<file path="src/rtl/sel_pkg.sv">
`default_nettype none
// ============================================================================
//  Module   : sel_pkg
//  Purpose  : Shared constants and state encoding for the select-line
//             receive encoder (sel_encoder) and its index encoder.
//  Revision : 1.0  initial release
// ============================================================================
package sel_pkg;

    // Bus geometry
    localparam int SEL_LINES = 16;
    localparam int IDX_W     = 4;

    // Idle pattern of the active-low select bus: no line asserted
    localparam logic [SEL_LINES-1:0] SEL_NONE = 16'hFFFF;

    // Receiver FSM state encoding
    typedef logic [1:0] sel_state_t;

    localparam sel_state_t ST_IDLE    = 2'd0;
    localparam sel_state_t ST_QUAL    = 2'd1;
    localparam sel_state_t ST_HOLD    = 2'd2;
    localparam sel_state_t ST_RELEASE = 2'd3;

endpackage : sel_pkg
`default_nettype wire

</file>
<file path="src/rtl/sel_encoder_onehot_encoder.sv">
`default_nettype none
// ============================================================================
//  Module   : onehot_encoder
//  Purpose  : Combinational encoder for a 16-bit active-low select pattern.
//             Returns the index of the lowest-numbered low bit and, when
//             MULTI_EN is set, flags patterns with two or more low bits.
//  Ports    : i_sel_n  [15:0] active-low pattern (all ones = nothing asserted)
//             o_idx    [3:0]  lowest-numbered asserted line (0 if none)
//             o_multi         two or more lines asserted (0 if MULTI_EN = 0)
//  Revision : 1.0  initial release
// ============================================================================
module onehot_encoder
    import sel_pkg::*;
#(
    parameter bit MULTI_EN = 1'b0
) (
    input  logic [SEL_LINES-1:0] i_sel_n,
    output logic [IDX_W-1:0]     o_idx,
    output logic                 o_multi
);

    // Scan from the top down so the lowest-numbered asserted line wins.
    always_comb begin
        o_idx = '0;
        for (int i = SEL_LINES - 1; i >= 0; i--) begin
            if (!i_sel_n[i]) begin
                o_idx = IDX_W'(i);
            end
        end
    end

    generate
        if (MULTI_EN) begin : g_multi
            logic [SEL_LINES-1:0] w_hot;
            assign w_hot = ~i_sel_n;
            // Clearing the lowest set bit leaves something only if a
            // second line is also asserted.
            assign o_multi = |(w_hot & (w_hot - {{(SEL_LINES-1){1'b0}}, 1'b1}));
        end else begin : g_no_multi
            assign o_multi = 1'b0;
        end
    endgenerate

endmodule : onehot_encoder
`default_nettype wire

</file>
<file path="src/rtl/sel_encoder.sv">
`default_nettype none
// ============================================================================
//  Module   : sel_encoder
//  Purpose  : Receive side of the 16-line active-low select scanner. Samples
//             the select bus, qualifies a pattern for STABLE_CYCLES
//             consecutive cycles, encodes the asserted line and presents it
//             with a VALID/ACK handshake, then waits for the bus to release
//             before arming again.
//  Ports    : CLK          clock, rising edge
//             CLRBAR       synchronous reset, active-high
//             SEL   [15:0] select lines, active-low (16'hFFFF = none)
//             ACK          consumer accepts the presented index
//             IDX   [3:0]  encoded index of the captured line
//             VALID        IDX/ERR valid
//             ERR          captured pattern had more than one line low
//             BUSY         receiver not idle
//  Config   : SEL_ERR_CHECK_EN - when defined, ERR reports multi-hot
//             captures; otherwise ERR is held at 0.
//  Revision : 1.0  initial release
// ============================================================================
module sel_encoder
    import sel_pkg::*;
#(
    parameter int STABLE_CYCLES = 3     // legal range 1..15
) (
    input  logic                 CLK,
    input  logic                 CLRBAR,
    input  logic [SEL_LINES-1:0] SEL,
    input  logic                 ACK,
    output logic [IDX_W-1:0]     IDX,
    output logic                 VALID,
    output logic                 ERR,
    output logic                 BUSY
);

    localparam logic [3:0] c_stable = 4'(STABLE_CYCLES);

`ifdef SEL_ERR_CHECK_EN
    localparam bit c_multi_en = 1'b1;
`else
    localparam bit c_multi_en = 1'b0;
`endif

    // ------------------------------------------------------------------
    // State
    // ------------------------------------------------------------------
    logic [SEL_LINES-1:0] sel_q;
    sel_state_t           state_q, state_d;
    logic [3:0]           cnt_q,   cnt_d;
    logic [SEL_LINES-1:0] ref_q,   ref_d;
    logic [IDX_W-1:0]     idx_q,   idx_d;
    logic                 err_q,   err_d;
    logic                 valid_q, valid_d;

    logic                 w_capture;
    logic                 w_ack_taken;
    logic [3:0]           w_cnt_inc;
    logic [IDX_W-1:0]     w_enc_idx;
    logic                 w_enc_multi;

    // cnt only increments while below c_stable (<= 15), so it cannot wrap.
    assign w_cnt_inc = cnt_q + 4'd1;

    // ------------------------------------------------------------------
    // Qualification FSM: next state, match counter and reference pattern
    // ------------------------------------------------------------------
    always_comb begin
        state_d     = state_q;
        cnt_d       = cnt_q;
        ref_d       = ref_q;
        w_capture   = 1'b0;
        w_ack_taken = 1'b0;

        case (state_q)
            ST_IDLE: begin
                if (sel_q != SEL_NONE) begin
                    ref_d = sel_q;
                    cnt_d = 4'd1;
                    if (c_stable == 4'd1) begin
                        state_d   = ST_HOLD;
                        w_capture = 1'b1;
                    end else begin
                        state_d = ST_QUAL;
                    end
                end
            end

            ST_QUAL: begin
                if (sel_q == SEL_NONE) begin
                    state_d = ST_IDLE;
                end else if (sel_q != ref_q) begin
                    // Pattern moved: restart qualification from the new value.
                    ref_d = sel_q;
                    cnt_d = 4'd1;
                end else begin
                    cnt_d = w_cnt_inc;
                    if (w_cnt_inc == c_stable) begin
                        state_d   = ST_HOLD;
                        w_capture = 1'b1;
                    end
                end
            end

            ST_HOLD: begin
                if (ACK) begin
                    state_d     = ST_RELEASE;
                    w_ack_taken = 1'b1;
                end
            end

            ST_RELEASE: begin
                // Wait for the bus to go idle so a held line is not re-captured.
                if (sel_q == SEL_NONE) begin
                    state_d = ST_IDLE;
                end
            end

            default: begin
                state_d = ST_IDLE;
            end
        endcase
    end

    // The encoder sees ref_d so a single-cycle qualification (IDLE straight
    // to HOLD) encodes the pattern being captured on this edge.
    onehot_encoder #(
        .MULTI_EN (c_multi_en)
    ) u_onehot_encoder (
        .i_sel_n  (ref_d),
        .o_idx    (w_enc_idx),
        .o_multi  (w_enc_multi)
    );

    // ------------------------------------------------------------------
    // Output registers: loaded on capture, frozen through HOLD
    // ------------------------------------------------------------------
    always_comb begin
        idx_d   = idx_q;
        err_d   = err_q;
        valid_d = valid_q;

        if (w_capture) begin
            idx_d   = w_enc_idx;
            err_d   = w_enc_multi;
            valid_d = 1'b1;
        end else if (w_ack_taken) begin
            valid_d = 1'b0;
        end
    end

    always_ff @(posedge CLK) begin
        if (CLRBAR) begin
            sel_q   <= SEL_NONE;
            state_q <= ST_IDLE;
            cnt_q   <= 4'd0;
            ref_q   <= SEL_NONE;
            idx_q   <= '0;
            err_q   <= 1'b0;
            valid_q <= 1'b0;
        end else begin
            sel_q   <= SEL;
            state_q <= state_d;
            cnt_q   <= cnt_d;
            ref_q   <= ref_d;
            idx_q   <= idx_d;
            err_q   <= err_d;
            valid_q <= valid_d;
        end
    end

    assign IDX   = idx_q;
    assign ERR   = err_q;
    assign VALID = valid_q;
    assign BUSY  = (state_q != ST_IDLE);

endmodule : sel_encoder
`default_nettype wire

</file>
<file path="config.mk">
export PLATFORM = ihp-sg13g2
export DESIGN_NAME = sel_encoder
export DESIGN_NICKNAME = d
export VERILOG_FILES = /design/src/rtl/sel_pkg.sv /design/src/rtl/sel_encoder_onehot_encoder.sv /design/src/rtl/sel_encoder.sv
export SDC_FILE = /design/constraint.sdc
export NUM_CORES = 1
export LEC_CHECK = 0
export ABC_AREA = 1
export BUFFER_PORTS_ARGS = -buffer_cell sg13g2_buf_1
export CORE_MARGIN = 20
export CORE_UTILIZATION = 64
export DETAILED_ROUTE_END_ITERATION = 8
export PLACE_DENSITY = 0.88
export SYNTH_ARGS = -nofsm -noshare
export SYNTH_HDL_FRONTEND = slang
export SYNTH_HIERARCHICAL = 1
export SYNTH_SLANG_ARGS = --single-unit
</file>
<file path="constraint.sdc">
create_clock -name CLK -period 3 [get_ports CLK]
set_input_delay 0.3 -clock CLK [delete_from_list [all_inputs] [get_ports CLK]]
set_output_delay 0.3 -clock CLK [all_outputs]
set_load 0.01 [all_outputs]
</file>
**Word level (Yosys, flattened, before mapping)**

Index checks and enable logic that the tools add are counted.

- Bits in registers: 43
- Input bits: 19
- Output and inout port bits: 7
- Word-level logic and storage cells: 65

- $add $sub $neg: 1
- Equality and inequality tests: 13
- Muxes and demuxes: 39
- Reductions and logical operators: 6

Operators by type and width:

| kind | number |
|---|---|
| $mux W4 | 19 |
| $mux W16 | 3 |
| $pmux W16 S2 | 1 |
| $eq A16 B16 Y1 const B | 1 |
| $ne A16 B16 Y1 | 1 |
| $ne A16 B16 Y1 const B | 1 |
| $mux W2 | 6 |
| $mux W1 | 8 |
| $ne A2 B2 Y1 const B | 4 |
| $pmux W2 S4 | 1 |
| $pmux W4 S2 | 1 |
| $ne A3 B3 Y1 const B | 2 |
| $reduce_bool A2 Y1 | 3 |
| $reduce_and A5 Y1 | 1 |
| $add A4 B1 Y4 const B | 1 |
| $eq A2 B2 Y1 const B | 2 |
| $eq A4 B2 Y1 const B | 1 |
| $reduce_and A3 Y1 | 1 |
| $eq A2 B1 Y1 const B | 1 |
| $logic_not A2 Y1 | 1 |

**Logic depth before layout (Yosys ltp)**

Gate-level depths: netlist (run 1).

- Word-level depth: 20
- Gate-level depth with buffers: 24
- Gate-level depth less buffers: 23

**Modules after synthesis**

The synthesis (run 1) kept the hierarchy.

Modules (own cells, without submodules):

| module | times used | cells each | area an instance (um2) | seq. area each (um2) |
|---|---|---|---|---|
| sel_encoder | 1 | 249 | 4180.4 | 2155.5 |
| onehot_encoder | 1 | 40 | 362.9 | 0.0 |

**Worst setup path after synthesis (run 1)**

No wires, ideal clock.

- Kind: register -> register
- Start: register sel_q[15]
- End: register idx_q[0] (netlist: IDX[0])
- Setup time: 0.125 ns
- Arrival: 1.536 ns
- Data required time: 2.875 ns
- Setup slack: 1.339 ns
- Stages on the path, launching flop included: 25
- Buffers on the path: 1
- Period minus slack after synthesis: 1.661 ns
- Cells stage by stage: dfrbpq_1 nand2_1 nor2_2 nand2_2 nor2_2 nor2_2 buf_8 mux2_1 inv_4 nand2_2 nand2_2 nand2_2 nand2_2 nand2_2 nand2_2 nand2_2 nand2_2 nand2_2 nand2_2 nand2_2 nand2_2 nand2_2 a21oi_2 nand3_1 a21oi_1

- Longest elaborated chain between the ends: 20

Ends and longest elaborated chain:

| element | line | RTL |
|---|---|---|
| start, declared | sel_encoder.sv:47 | `logic [SEL_LINES-1:0] sel_q;` |
| start signal, assigned | sel_encoder.sv:153 | `sel_q <= SEL_NONE;` |
| start signal, assigned | sel_encoder.sv:161 | `sel_q <= SEL;` |
| $ne A16 B16 Y1 | sel_encoder.sv:91 | `end else if (sel_q != ref_q) begin` |
| $mux W16 | sel_encoder.sv:91 |  |
| $mux W16 | sel_encoder.sv:89 | `if (sel_q == SEL_NONE) begin` |
| $pmux W16 S2 (*) | sel_encoder.sv:74 | `case (state_q)` |
| named net ref_d[15] | sel_encoder.sv:50 | `logic [SEL_LINES-1:0] ref_q, ref_d;` |
| $mux W4 (*) (16 in series) | sel_encoder_onehot_encoder.sv:26 | `if (!i_sel_n[i]) begin` |
| named net w_enc_idx[0] | sel_encoder.sv:58 | `logic [IDX_W-1:0] w_enc_idx;` |
| end signal, assigned | sel_encoder.sv:165 | `idx_q <= idx_d;` |
| end, declared | sel_encoder.sv:51 | `logic [IDX_W-1:0] idx_q, idx_d;` |

Mark *: on every way through the listed nets, which the timed path passes. The rest lies on a longest branch.
A chain may end at the register's enable or synchronous reset.

**Worst setup path after layout (run 1)**

- Start: register sel_q[7]
- End: register idx_q[0] (netlist: IDX[0])

RTL lines:

| element | line |
|---|---|
| $ne A16 B16 Y1 | sel_encoder.sv:91 |
| $mux W16 | sel_encoder.sv:91 |
| $mux W16 | sel_encoder.sv:89 |
| $pmux W16 S2 (*) | sel_encoder.sv:74 |
| named net ref_d[8] | sel_encoder.sv:50 |
| $mux W4 (*) (9 in series) | sel_encoder_onehot_encoder.sv:26 |
| named net w_enc_idx[0] | sel_encoder.sv:58 |

Marked as above.

==> flow_metrics.env, run 1 <==
export IMPL_drv_cap=0
export IMPL_grt_pass1_wl_mm=11.4
export IMPL_cp_max_fo=8
export IMPL_clk_pin_slew_ps=40
export IMPL_netlist_instances=289
export IMPL_cts_htree_levels=3
export IMPL_final_min_clock_period_ps=1950
export IMPL_num_fill_cells=322
export IMPL_dpl_hpwl_mm=5.47
export IMPL_setup_ws_ps=1050
export IMPL_drive_gt1_frac=0.127
export IMPL_yosys_top_cells_count="53 x nand2_1, 44 x dfrbpq_1, 35 x nand2b_1, 30 x nor2_1, 20 x nand2_2"
export IMPL_tightest_slew_ps=221
export IMPL_finClkSkew_ps=4.79
export IMPL_synth_mux_area_frac=0.0671
export IMPL_cts_tree="built"
export IMPL_drt_iter0_markers=99
export IMPL_die_h_um=124
export IMPL_dieArea_um2=15400
export IMPL_crit_buf_inv=2
export IMPL_start_util=0.681
export IMPL_yosys_warnings=4
export IMPL_clock_tree_buffer_depth=2
export IMPL_yosys_area_share_simple=0.306
export IMPL_regArea_um2=2160
export IMPL_crit_family="simple AND/OR/NAND/NOR gates"
export IMPL_preCtsSetupSlack_ps=1080
export IMPL_leakage_nw=118
export IMPL_setup_violations=0
export IMPL_io_pins=26
export IMPL_synth_most_common_cell="nand2_1"
export IMPL_synth_compound_area_share=0.0331
export IMPL_synth_comb_area_leader="simple AND/OR/NAND/NOR gates"
export IMPL_grt_pass1_vias=1939
export IMPL_cp_required_ps=3100
export IMPL_postCtsResizedCells=0
export IMPL_cp_common_cell="nand2_2"
export IMPL_max_stage_delay_ps=260
export IMPL_clock_sinks=44
export IMPL_startpoint_type="register"
export IMPL_gp_congestion=0.492
export IMPL_fin_hold_ws_ps=220
export IMPL_num_vias=1868
export IMPL_fin_crit_sh=0.650
export IMPL_core_um2=6670
export IMPL_vias_per_cell=5.05
export IMPL_post_cts_setup_buffers=0
export IMPL_synth_main_ff_cell="dfrbpq_1"
export IMPL_rsz0062_at_grt="no"
export IMPL_slew_viol_final=0
export IMPL_hold_buffers=0
export IMPL_fmax_mhz=513
export IMPL_antenna_cells=0
export IMPL_clk_latency_ps=230
export IMPL_syn_area_per_cell_um2=15.7
export IMPL_hold_violations=0
export IMPL_grt_overflow=0
export IMPL_outcome="finished clean"
export IMPL_synthTopCellsByArea="dfrbpq_1 47%, nand2_1 8.5%, nand2b_1 7.0%"
export IMPL_area_growth_pct=13.2
export IMPL_die_w_um=124
export IMPL_power_density_nw_per_um2=280
export IMPL_final_nets=387
export IMPL_grt_max_degree=9
export IMPL_drt_wl_total_mm=6.93
export IMPL_drtPass1Iterations=4
export IMPL_ys_seq_area_frac=0.474
export IMPL_rows=21
export IMPL_root_buffer="buf_4"
export IMPL_hp_class="in2reg"
export IMPL_synth_top_area_share=0.474
export IMPL_r2r_slack_ps=1050
export IMPL_crit_slowest_cell="dfrbpq_1"
export IMPL_syn_cell_area_um2=4540
export IMPL_ir_worst_vdd_mv=2.07
export IMPL_avgRoutedWirePerCell_um=18.7
export IMPL_drv_fanout=0
export IMPL_multiInputGateArea_um2=2160
export IMPL_worst_path_stages=18
export IMPL_cp_cell_sequence="nand2_1 > nor2_1 > nand2_2 > nor2_2 > nor2_2 > buf_1 > buf_1 > mux2_2 > nand2_2 > nand2_2 > nand2_2 > nand2_2 > nand2_2 > nand2_2 > nand2_2 > a21oi_2 > nand3_1 > a21oi_1"
export IMPL_cts_buffers=9
export IMPL_synth_seq_cells=44
export IMPL_synthXorXnorAreaFrac=0.0703
export IMPL_synth_area_leader_cell="dfrbpq_1"
export IMPL_ys_types=29
export IMPL_ant_nets=0
export IMPL_port_buffers=25
export IMPL_hold_path_cell_count=2
export IMPL_fin_tns_setup_ps=0
export IMPL_arrival_ps=2050
export IMPL_path_class="reg2reg"
export IMPL_slew_headroom=0.912
export IMPL_tap_cells=0
export IMPL_grtUsageTotal=0.0659
export IMPL_antenna_found_initial=0
export IMPL_end_kind="register"
export IMPL_reg2reg_depth=18
export IMPL_drcViolationCount=0
per-layer routing:
metal / wire (um) / vias up / GRT usage
Metal1: - / 1052 / -
Metal2: 3740 / 771 / 0.173
Metal3: 2950 / 45 / 0.0982
Metal4: 247 / 0 / 0.00242
Metal5: 0 / - / 0
final cells by class:
| type | count | area share |
|---|---|---|
| repair buffers | 32 | 0.0452 |
| clock buffers | 9 | 0.0254 |
| clock inverters | 4 | 0.00423 |
| tie cells | 45 | 0.0635 |
| flip-flops and latches | 44 | 0.419 |
| inverters | 19 | 0.0215 |
| multi-input cells | 217 | 0.421 |
through the flow:
| stage | std cells | area, um2 | power (mW) | util |
|---|---|---|---|---|
| after floorplan | 332 | 4860 | 1.15 | - |
| after global placement | 357 | 4990 | 1.19 | 0.748 |
| after detailed placement | 357 | 4990 | 1.20 | 0.748 |
| after CTS | 370 | 5140 | 1.44 | 0.771 |
| after global routing | 370 | 5140 | 1.51 | 0.771 |
| final | 370 | 5140 | 1.44 | 0.771 |
worst register-to-register path: cells and delay by family (launching register included):
family / cells / stage delay [ps]
multiplexers: 1 / 210
flip-flops: 1 / 260
buffers and inverters: 2 / 390
AND/OR/NAND/NOR: 13 / 820
AO/OA/AOI/OAI: 2 / 140
power breakdown:
group	switching, mW	total (mW)	internal [mW]
registers	0.0310	0.842	0.811
logic	0.186	0.352	0.166
clock network	0.131	0.245	0.114
kinds of logic (layout without fill, tap and decap cells):
logic type / after synthesis / after routing
buffers and inverters: 26 / 64
xor gates and xnor gates: 22 / 22
and+or+nand+nor: 163 / 163
muxes: 16 / 16
other: 2 / 45
AOI/OAI and AO/OA: 16 / 16
DFF: 44 / 44
flip-flops by register name, summed over array words and instances (netlist names):
name and count:
ref_q 16, state_q 2, cnt_q 4, IDX 4
sel_q 16, VALID 1, ERR 1
worst paths after layout:
kind                             from             endpoint
setup / recovery  sel_q[7]$_SDFF_PP1_  IDX[0]$_SDFFE_PP0P_
hold / removal                 SEL[8]  sel_q[8]$_SDFF_PP1_
setup reg to reg  sel_q[7]$_SDFF_PP1_  IDX[0]$_SDFFE_PP0P_
hold reg to reg      ERR$_SDFFE_PP0P_     ERR$_SDFFE_PP0P_
cells in the final DEF, fill, tap and decap left out:
cell and count:
nand2_1 53, dfrbpq_1 44, tiehi 44, nand2b_1 35
buf_1 32, nor2_1 30, inv_1 21, nand2_2 20
xnor2_1 16, a21oi_1 11, nand3_1 10, buf_4 9
mux2_2 8, mux2_1 8, nor2_2 6, xor2_1 6
o21ai_1 4, nor2b_1 3, nor3_1 2, inv_2 1
nor3_2 1, nand3b_1 1, nor4_1 1, nand4_1 1
inv_4 1, a21oi_2 1, tielo 1
Note: power is estimated with default switching activity, not from simulation.
==> inputs of run 2 (changes only) <==
--- a/config.mk
+++ b/config.mk
@@ -8,9 +8,9 @@
 export ABC_AREA = 1
 export BUFFER_PORTS_ARGS = -buffer_cell sg13g2_buf_1
 export CORE_MARGIN = 20
-export CORE_UTILIZATION = 64
+export CORE_UTILIZATION = 53
 export DETAILED_ROUTE_END_ITERATION = 8
-export PLACE_DENSITY = 0.88
+export PLACE_DENSITY = 0.77
 export SYNTH_ARGS = -nofsm -noshare
 export SYNTH_HDL_FRONTEND = slang
 export SYNTH_HIERARCHICAL = 1
==> constraint.sdc (replaced) <==
create_clock -name CLK -period 1.7 [get_ports CLK]
set_input_delay 0.17 -clock CLK [delete_from_list [all_inputs] [get_ports CLK]]
set_output_delay 0.17 -clock CLK [all_outputs]
set_load 0.01 [all_outputs]
==> run 2 against run 1 <==
Worst hold slack lost 140 ps; non-clock buffer count grew 28; utilization shrank 10 points; sequential share of layout area shrank 1.7 points; worst setup slack lost 980 ps; critical path depth grew 5; count of clock-buffer cells in the layout is the same; maximum frequency grew 20%; sequential cell count is the same; critical endpoint unchanged.
==> flow_metrics.env, run 2 (same netlist as run 1, synthesis figures left out) <==
export IMPL_drcViolationCount=0
export IMPL_drive_gt1_frac=0.151
export IMPL_clk_latency_ps=230
export IMPL_drtPass1Iterations=4
export IMPL_leakage_nw=187
export IMPL_io_pins=26
export IMPL_power_density_nw_per_um2=481
export IMPL_layout_common_cells="57 x buf_1, 52 x nand2_1, 44 x tiehi"
export IMPL_hold_path_cell_count=2
export IMPL_worstHoldEndpoint="sel_q[8]$_SDFF_PP1_"
export IMPL_ir_worst_vdd_mv=4.63
export IMPL_r2r_slack_ps=70
export IMPL_regArea_um2=2170
export IMPL_rows=23
export IMPL_path_class="reg2reg"
export IMPL_finClkSkew_ps=5.58
export IMPL_cts_tree="built"
export IMPL_core_um2=8010
export IMPL_fin_area_um2=5380
export IMPL_gp_congestion=0.493
export IMPL_antenna_cells=0
export IMPL_dpl_cell_area_um2=5150
export IMPL_slew_viol_final=0
export IMPL_grt_overflow=0
export IMPL_cts_htree_levels=3
export IMPL_final_min_clock_period_ps=1630
export IMPL_drv_cap=0
export IMPL_grt_pass1_vias=1967
export IMPL_outcome="finished clean"
export IMPL_dpl_hpwl_mm=5.76
export IMPL_arrival_ps=1740
export IMPL_drv_fanout=0
export IMPL_grt_max_degree=9
export IMPL_final_nets=415
export IMPL_dieArea_um2=17600
export IMPL_antenna_found_initial=0
export IMPL_reg2reg_depth=23
export IMPL_final_common_cell="buf_1"
export IMPL_die_w_um=133
export IMPL_slew_headroom=0.907
export IMPL_tap_cells=0
export IMPL_reg_largest_list="ref_q: 16 flops, sel_q: 16 flops"
export IMPL_rsz0062_at_grt="yes"
export IMPL_cp_required_ps=1810
export IMPL_rr_startpoint="sel_q[14]$_SDFF_PP1_"
export IMPL_cp_max_fo=5
export IMPL_startpoint_type="register"
export IMPL_vias_per_cell=4.81
export IMPL_setup_ws_ps=72.9
export IMPL_tightest_slew_ps=232
export IMPL_end_kind="register"
export IMPL_area_growth_pct=18.5
export IMPL_ant_nets=0
export IMPL_grtUsageTotal=0.0598
export IMPL_root_buffer="buf_4"
export IMPL_port_buffers=25
export IMPL_drt_iter0_markers=65
export IMPL_drt_wl_total_mm=7.24
export IMPL_die_h_um=133
export IMPL_grt_pass1_wl_mm=11.6
export IMPL_hold_buffers=0
export IMPL_clock_sinks=44
export IMPL_multiInputGateArea_um2=2180
export IMPL_avgRoutedWirePerCell_um=18.2
export IMPL_fin_crit_sh=0.957
export IMPL_clk_pin_slew_ps=40
export IMPL_cts_buffers=9
export IMPL_setup_violations=0
export IMPL_regToRegEndpoint="IDX[0]$_SDFFE_PP0P_"
export IMPL_num_vias=1914
export IMPL_min_delay_start="SEL[8]"
export IMPL_fmax_mhz=615
export IMPL_start_util=0.567
export IMPL_num_fill_cells=427
export IMPL_hp_class="in2reg"
export IMPL_clock_tree_buffer_depth=2
export IMPL_hold_violations=0
export IMPL_preCtsSetupSlack_ps=3.46
## run 2: changes by cell type in the layout (fill, tap and decap cells not counted), moves of 2 or more
cell      delta
buf_2        +2
buf_1       +25
dfrbpq_2     +6
dfrbpq_1     -6
## run 2: worst max-delay path by stage
stage                          from                  end  slack (ps)  cells after the start
3_5_place_dp   sel_q[11]$_SDFF_PP1_  IDX[0]$_SDFFE_PP0P_           3                     23
5_1_grt        sel_q[10]$_SDFF_PP1_  IDX[0]$_SDFFE_PP0P_         -90                     23
6_report       sel_q[14]$_SDFF_PP1_  IDX[0]$_SDFFE_PP0P_          70                     23
2_1_floorplan  sel_q[15]$_SDFF_PP1_  IDX[0]$_SDFFE_PP0P_          40                     24
3_3_place_gp   sel_q[11]$_SDFF_PP1_  IDX[0]$_SDFFE_PP0P_          40                     16
4_1_cts        sel_q[10]$_SDFF_PP1_  IDX[0]$_SDFFE_PP0P_           9                     23
## run 2: critical path, cell delays in order, from the launching register on
cell and delay (ps):
dfrbpq_2 200, nand2_2 70, nor2_2 70, nand2_2 60, nor2_2 80, nor2_2 80
mux2_2 180, inv_4 30, nand2_2 40, nand2_2 30, nand2_2 40, nand2_2 30
nand2_2 40, nand2_2 30, nand2_2 50, nand2_2 30, nand2_2 50, nand2_2 40
nand2_2 50, nand2_2 30, nand2_2 40, a21oi_2 60, nand3_1 80, a21oi_1 80
## run 2: metrics by stage
stage	power (mW)	util	hold WS, ps	TNS, ps	cells
4_1_cts	2.59	0.663	73.6	0	391
2_1_floorplan	2.04	-	267	0	332
6_report	2.59	0.672	84.5	0	398
3_3_place_gp	2.13	0.642	287	0	378
5_1_grt	2.72	0.672	64.6	-244	398
3_5_place_dp	2.15	0.642	294	0	378
## run 2: where the power goes
group | internal, mW | switching [mW]
Clock | 0.201 | 0.230
Combinational | 0.327 | 0.358
Sequential | 1.43 | 0.0398
Total | 1.96 | 0.628
## run 2: timing repair
| action | 4_1_cts | 5_1_grt |
|---|---|---|
| pin swaps | 0 | 8 |
| gates resized for setup | 5 | 7 |
| setup endpoints to repair | 1 | 4 |
| setup buffers | 0 | 7 |
## run 2: final cells by class
cell class	instances	area share
Clock buffer	9	0.0243
Clock inverter	4	0.00405
Inverter	19	0.0206
Multi-Input combinational cell	217	0.405
Sequential cell	44	0.403
Tie cell	45	0.0607
Timing Repair Buffer	60	0.0829
## run 2: per-layer routing
layer   wire length [um]  global-route usage  share of wire  vias to the layer above
Metal5                 0                   0              0                        -
Metal3              3010              0.0923           0.42                       39
Metal1                 -                   -              -                     1109
Metal2              4000               0.153           0.55                      766
Metal4               230             0.00134          0.032                        0
==> inputs of run 3 (changes only) <==
--- a/config.mk
+++ b/config.mk
@@ -8,10 +8,9 @@
 export ABC_AREA = 1
 export BUFFER_PORTS_ARGS = -buffer_cell sg13g2_buf_1
 export CORE_MARGIN = 20
-export CORE_UTILIZATION = 53
+export CORE_UTILIZATION = 52
 export DETAILED_ROUTE_END_ITERATION = 8
 export PLACE_DENSITY = 0.77
 export SYNTH_ARGS = -nofsm -noshare
 export SYNTH_HDL_FRONTEND = slang
-export SYNTH_HIERARCHICAL = 1
 export SYNTH_SLANG_ARGS = --single-unit
==> run 3 against run 2 <==
Combinational power fell by 42%; count of clock-buffer cells in the layout did not move; clock skew fell by 0.83 ps; critical endpoint is now IDX[2]$_SDFFE_PP0P_; largest cell class is now flip-flops and latches.
==> flow_metrics.env, run 3 <==
export IMPL_outcome="finished clean"
export IMPL_fin_tns_setup_ps=0
export IMPL_ir_worst_vdd_mv=3.63
export IMPL_core_um2=7340
export IMPL_drtPass1Iterations=4
export IMPL_port_buffers=24
export IMPL_clockPowerShare=0.191
export IMPL_num_vias=1726
export IMPL_finClkSkew_ps=4.76
export IMPL_drv_cap=0
export IMPL_antenna_cells=0
export IMPL_grtUsageTotal=0.0580
export IMPL_fin_hold_ws_ps=91.7
export IMPL_dpl_hpwl_mm=4.98
export IMPL_die_w_um=129
export IMPL_arrival_ps=1700
export IMPL_tap_cells=0
export IMPL_startpoint_type="register"
export IMPL_power_density_nw_per_um2=461
export IMPL_drive_gt1_frac=0.181
export IMPL_reg_largest_list="ref_q: 16 flops, sel_q: 16 flops"
export IMPL_syn_cell_area_um2=4110
export IMPL_drv_fanout=0
export IMPL_power_internal_mw=1.76
export IMPL_final_min_clock_period_ps=1600
export IMPL_switching_power_mw=0.484
export IMPL_path_class="reg2reg"
export IMPL_dpl_cell_area_um2=4600
export IMPL_reg2reg_depth=14
export IMPL_slew_viol_final=0
export IMPL_vias_per_cell=4.81
export IMPL_clk_latency_ps=230
export IMPL_grt_overflow=0
export IMPL_synth_area_leader_cell="dfrbpq_1"
export IMPL_slew_headroom=0.916
export IMPL_fin_crit_sh=0.939
export IMPL_syn_area_per_cell_um2=15.5
export IMPL_area_growth_pct=18.8
export IMPL_hold_buffers=0
export IMPL_clk_pin_slew_ps=50
export IMPL_clock_tree_buffer_depth=2
export IMPL_setup_violations=0
export IMPL_grt_max_degree=9
export IMPL_final_nets=375
export IMPL_rows=22
export IMPL_leakage_nw=180
export IMPL_crit_buf_inv=2
export IMPL_start_util=0.559
export IMPL_antenna_found_initial=0
export IMPL_synthTopCellsByArea="dfrbpq_1 51%, nand2_1 7.8%, nor2_1 4.1%"
export IMPL_avgRoutedWirePerCell_um=18.4
export IMPL_cts_tree="built"
export IMPL_die_h_um=129
export IMPL_grt_pass1_wl_mm=10.4
export IMPL_synth_top_area_share=0.513
export IMPL_io_pins=26
export IMPL_swShare=0.215
export IMPL_synth_most_common_cell="nand2_1"
export IMPL_hold_path_cell_count=2
export IMPL_cp_max_fo=8
export IMPL_dieArea_um2=16600
export IMPL_drcViolationCount=0
export IMPL_final_common_cell="tiehi"
export IMPL_ys_seq_area_frac=0.513
export IMPL_layout_common_cells="43 x tiehi, 42 x buf_1, 41 x nand2_1"
export IMPL_crit_slowest_cell="dfrbpq_2"
export IMPL_yosys_warnings=1
export IMPL_max_stage_delay_ps=220
export IMPL_clock_sinks=43
export IMPL_hp_class="in2reg"
export IMPL_synth_main_ff_cell="dfrbpq_1"
export IMPL_yosys_top_cells_count="44 x nand2_1, 43 x dfrbpq_1, 30 x inv_1, 23 x nor2_1, 17 x nand2b_1"
export IMPL_netlist_instances=265
export IMPL_cts_buffers=9
export IMPL_cts_htree_levels=3
export IMPL_num_fill_cells=368
export IMPL_drt_iter0_markers=93
export IMPL_seq_power_share=0.634
export IMPL_end_kind="register"
export IMPL_crit_family="simple AND/OR/NAND/NOR gates"
export IMPL_gp_congestion=0.485
export IMPL_fmax_mhz=626
export IMPL_ant_nets=0
export IMPL_worst_path_stages=14
export IMPL_tightest_slew_ps=212
export IMPL_root_buffer="buf_4"
export IMPL_grt_pass1_vias=1715
export IMPL_ys_types=28
export IMPL_comb_power_share=0.175
export IMPL_hold_violations=0
export IMPL_cp_cell_sequence="nand2_2 > nor2_2 > nand2_1 > nor2_2 > nor2b_2 > buf_8 > buf_2 > nor2b_1 > a21oi_1 > nor2_1 > nand2_1 > a21oi_1 > nand2b_2 > a21oi_2"
export IMPL_synth_seq_cells=43
export IMPL_fin_area_um2=4880
export IMPL_cp_required_ps=1800
export IMPL_drt_wl_total_mm=6.59
run 3: worst register-to-register path, stage delays in order, from the launching register on:
cell and delay (ps):
dfrbpq_2 220, nand2_2 60, nor2_2 60, nand2_1 70, nor2_2 100, nor2b_2 110, buf_8 110, buf_2 110
nor2b_1 70, a21oi_1 80, nor2_1 120, nand2_1 110, a21oi_1 110, nand2b_2 110, a21oi_2 50
run 3: metrics by stage:
stage	worst slack (ps)	utilization	power, mW	instances
5_1_grt	-14.3	0.664	2.36	359
3_5_place_dp	66.3	0.626	1.80	338
4_1_cts	48.0	0.648	2.23	352
3_3_place_gp	94.5	0.626	1.79	338
2_1_floorplan	309	-	1.73	307
6_report	103	0.664	2.25	359
run 3: final cells by class:
type / count / area (um2) / share of cell area
clock buffers: 9 / 131 / 0.0268
tie cells: 44 / 319 / 0.0655
repair buffers: 45 / 347 / 0.0710
flip-flops and latches: 43 / 2130 / 0.437
clock inverters: 5 / 27.2 / 0.00558
inverters: 30 / 163 / 0.0335
multi-input cells: 183 / 1760 / 0.360
run 3: timing repair:
item / in CTS / in global routing
gates resized for setup: 0 / 25
endpoints found under the hold margin: 0 / 0
setup buffers: 0 / 7
endpoints found under the setup margin: 0 / 4
run 3: path summary, 6_finish.rpt:
path	start	endpoint	slack, ps
setup / recovery	sel_q[11]$_SDFF_PP1_	IDX[2]$_SDFFE_PP0P_	100
hold / removal	SEL[3]	sel_q[3]$_SDFF_PP1_	90
setup reg to reg	sel_q[11]$_SDFF_PP1_	IDX[2]$_SDFFE_PP0P_	100
hold reg to reg	IDX[0]$_SDFFE_PP0P_	IDX[0]$_SDFFE_PP0P_	320
run 3: power groups by stage:
stage / clock (mW) / combinational (mW) / sequential [mW]
global route: 0.487 / 0.445 / 1.43
finish: 0.429 / 0.394 / 1.43
global placement: 0 / 0.361 / 1.43
floorplan: 0 / 0.300 / 1.43
detailed placement: 0 / 0.365 / 1.43
CTS: 0.445 / 0.368 / 1.42
run 3: logic make-up (layout without fill, tap and decap cells):
group           count (synthesis)  in the layout  share of synthesized area
buf+inv                        37             89                     0.0619
compound gates                 28             28                     0.0703
simple gates                  140            140                      0.298
other cells                     2             44                    0.00354
flops                          43             43                      0.513
xor+xnor                       15             15                     0.0530
run 3: routing by layer:
layer   vias up  GRT usage  wire [um]
Metal5        -          0          0
Metal4        0          0        307
Metal3       41     0.0820       2580
Metal2      691      0.160       3700
Metal1      994          -          -
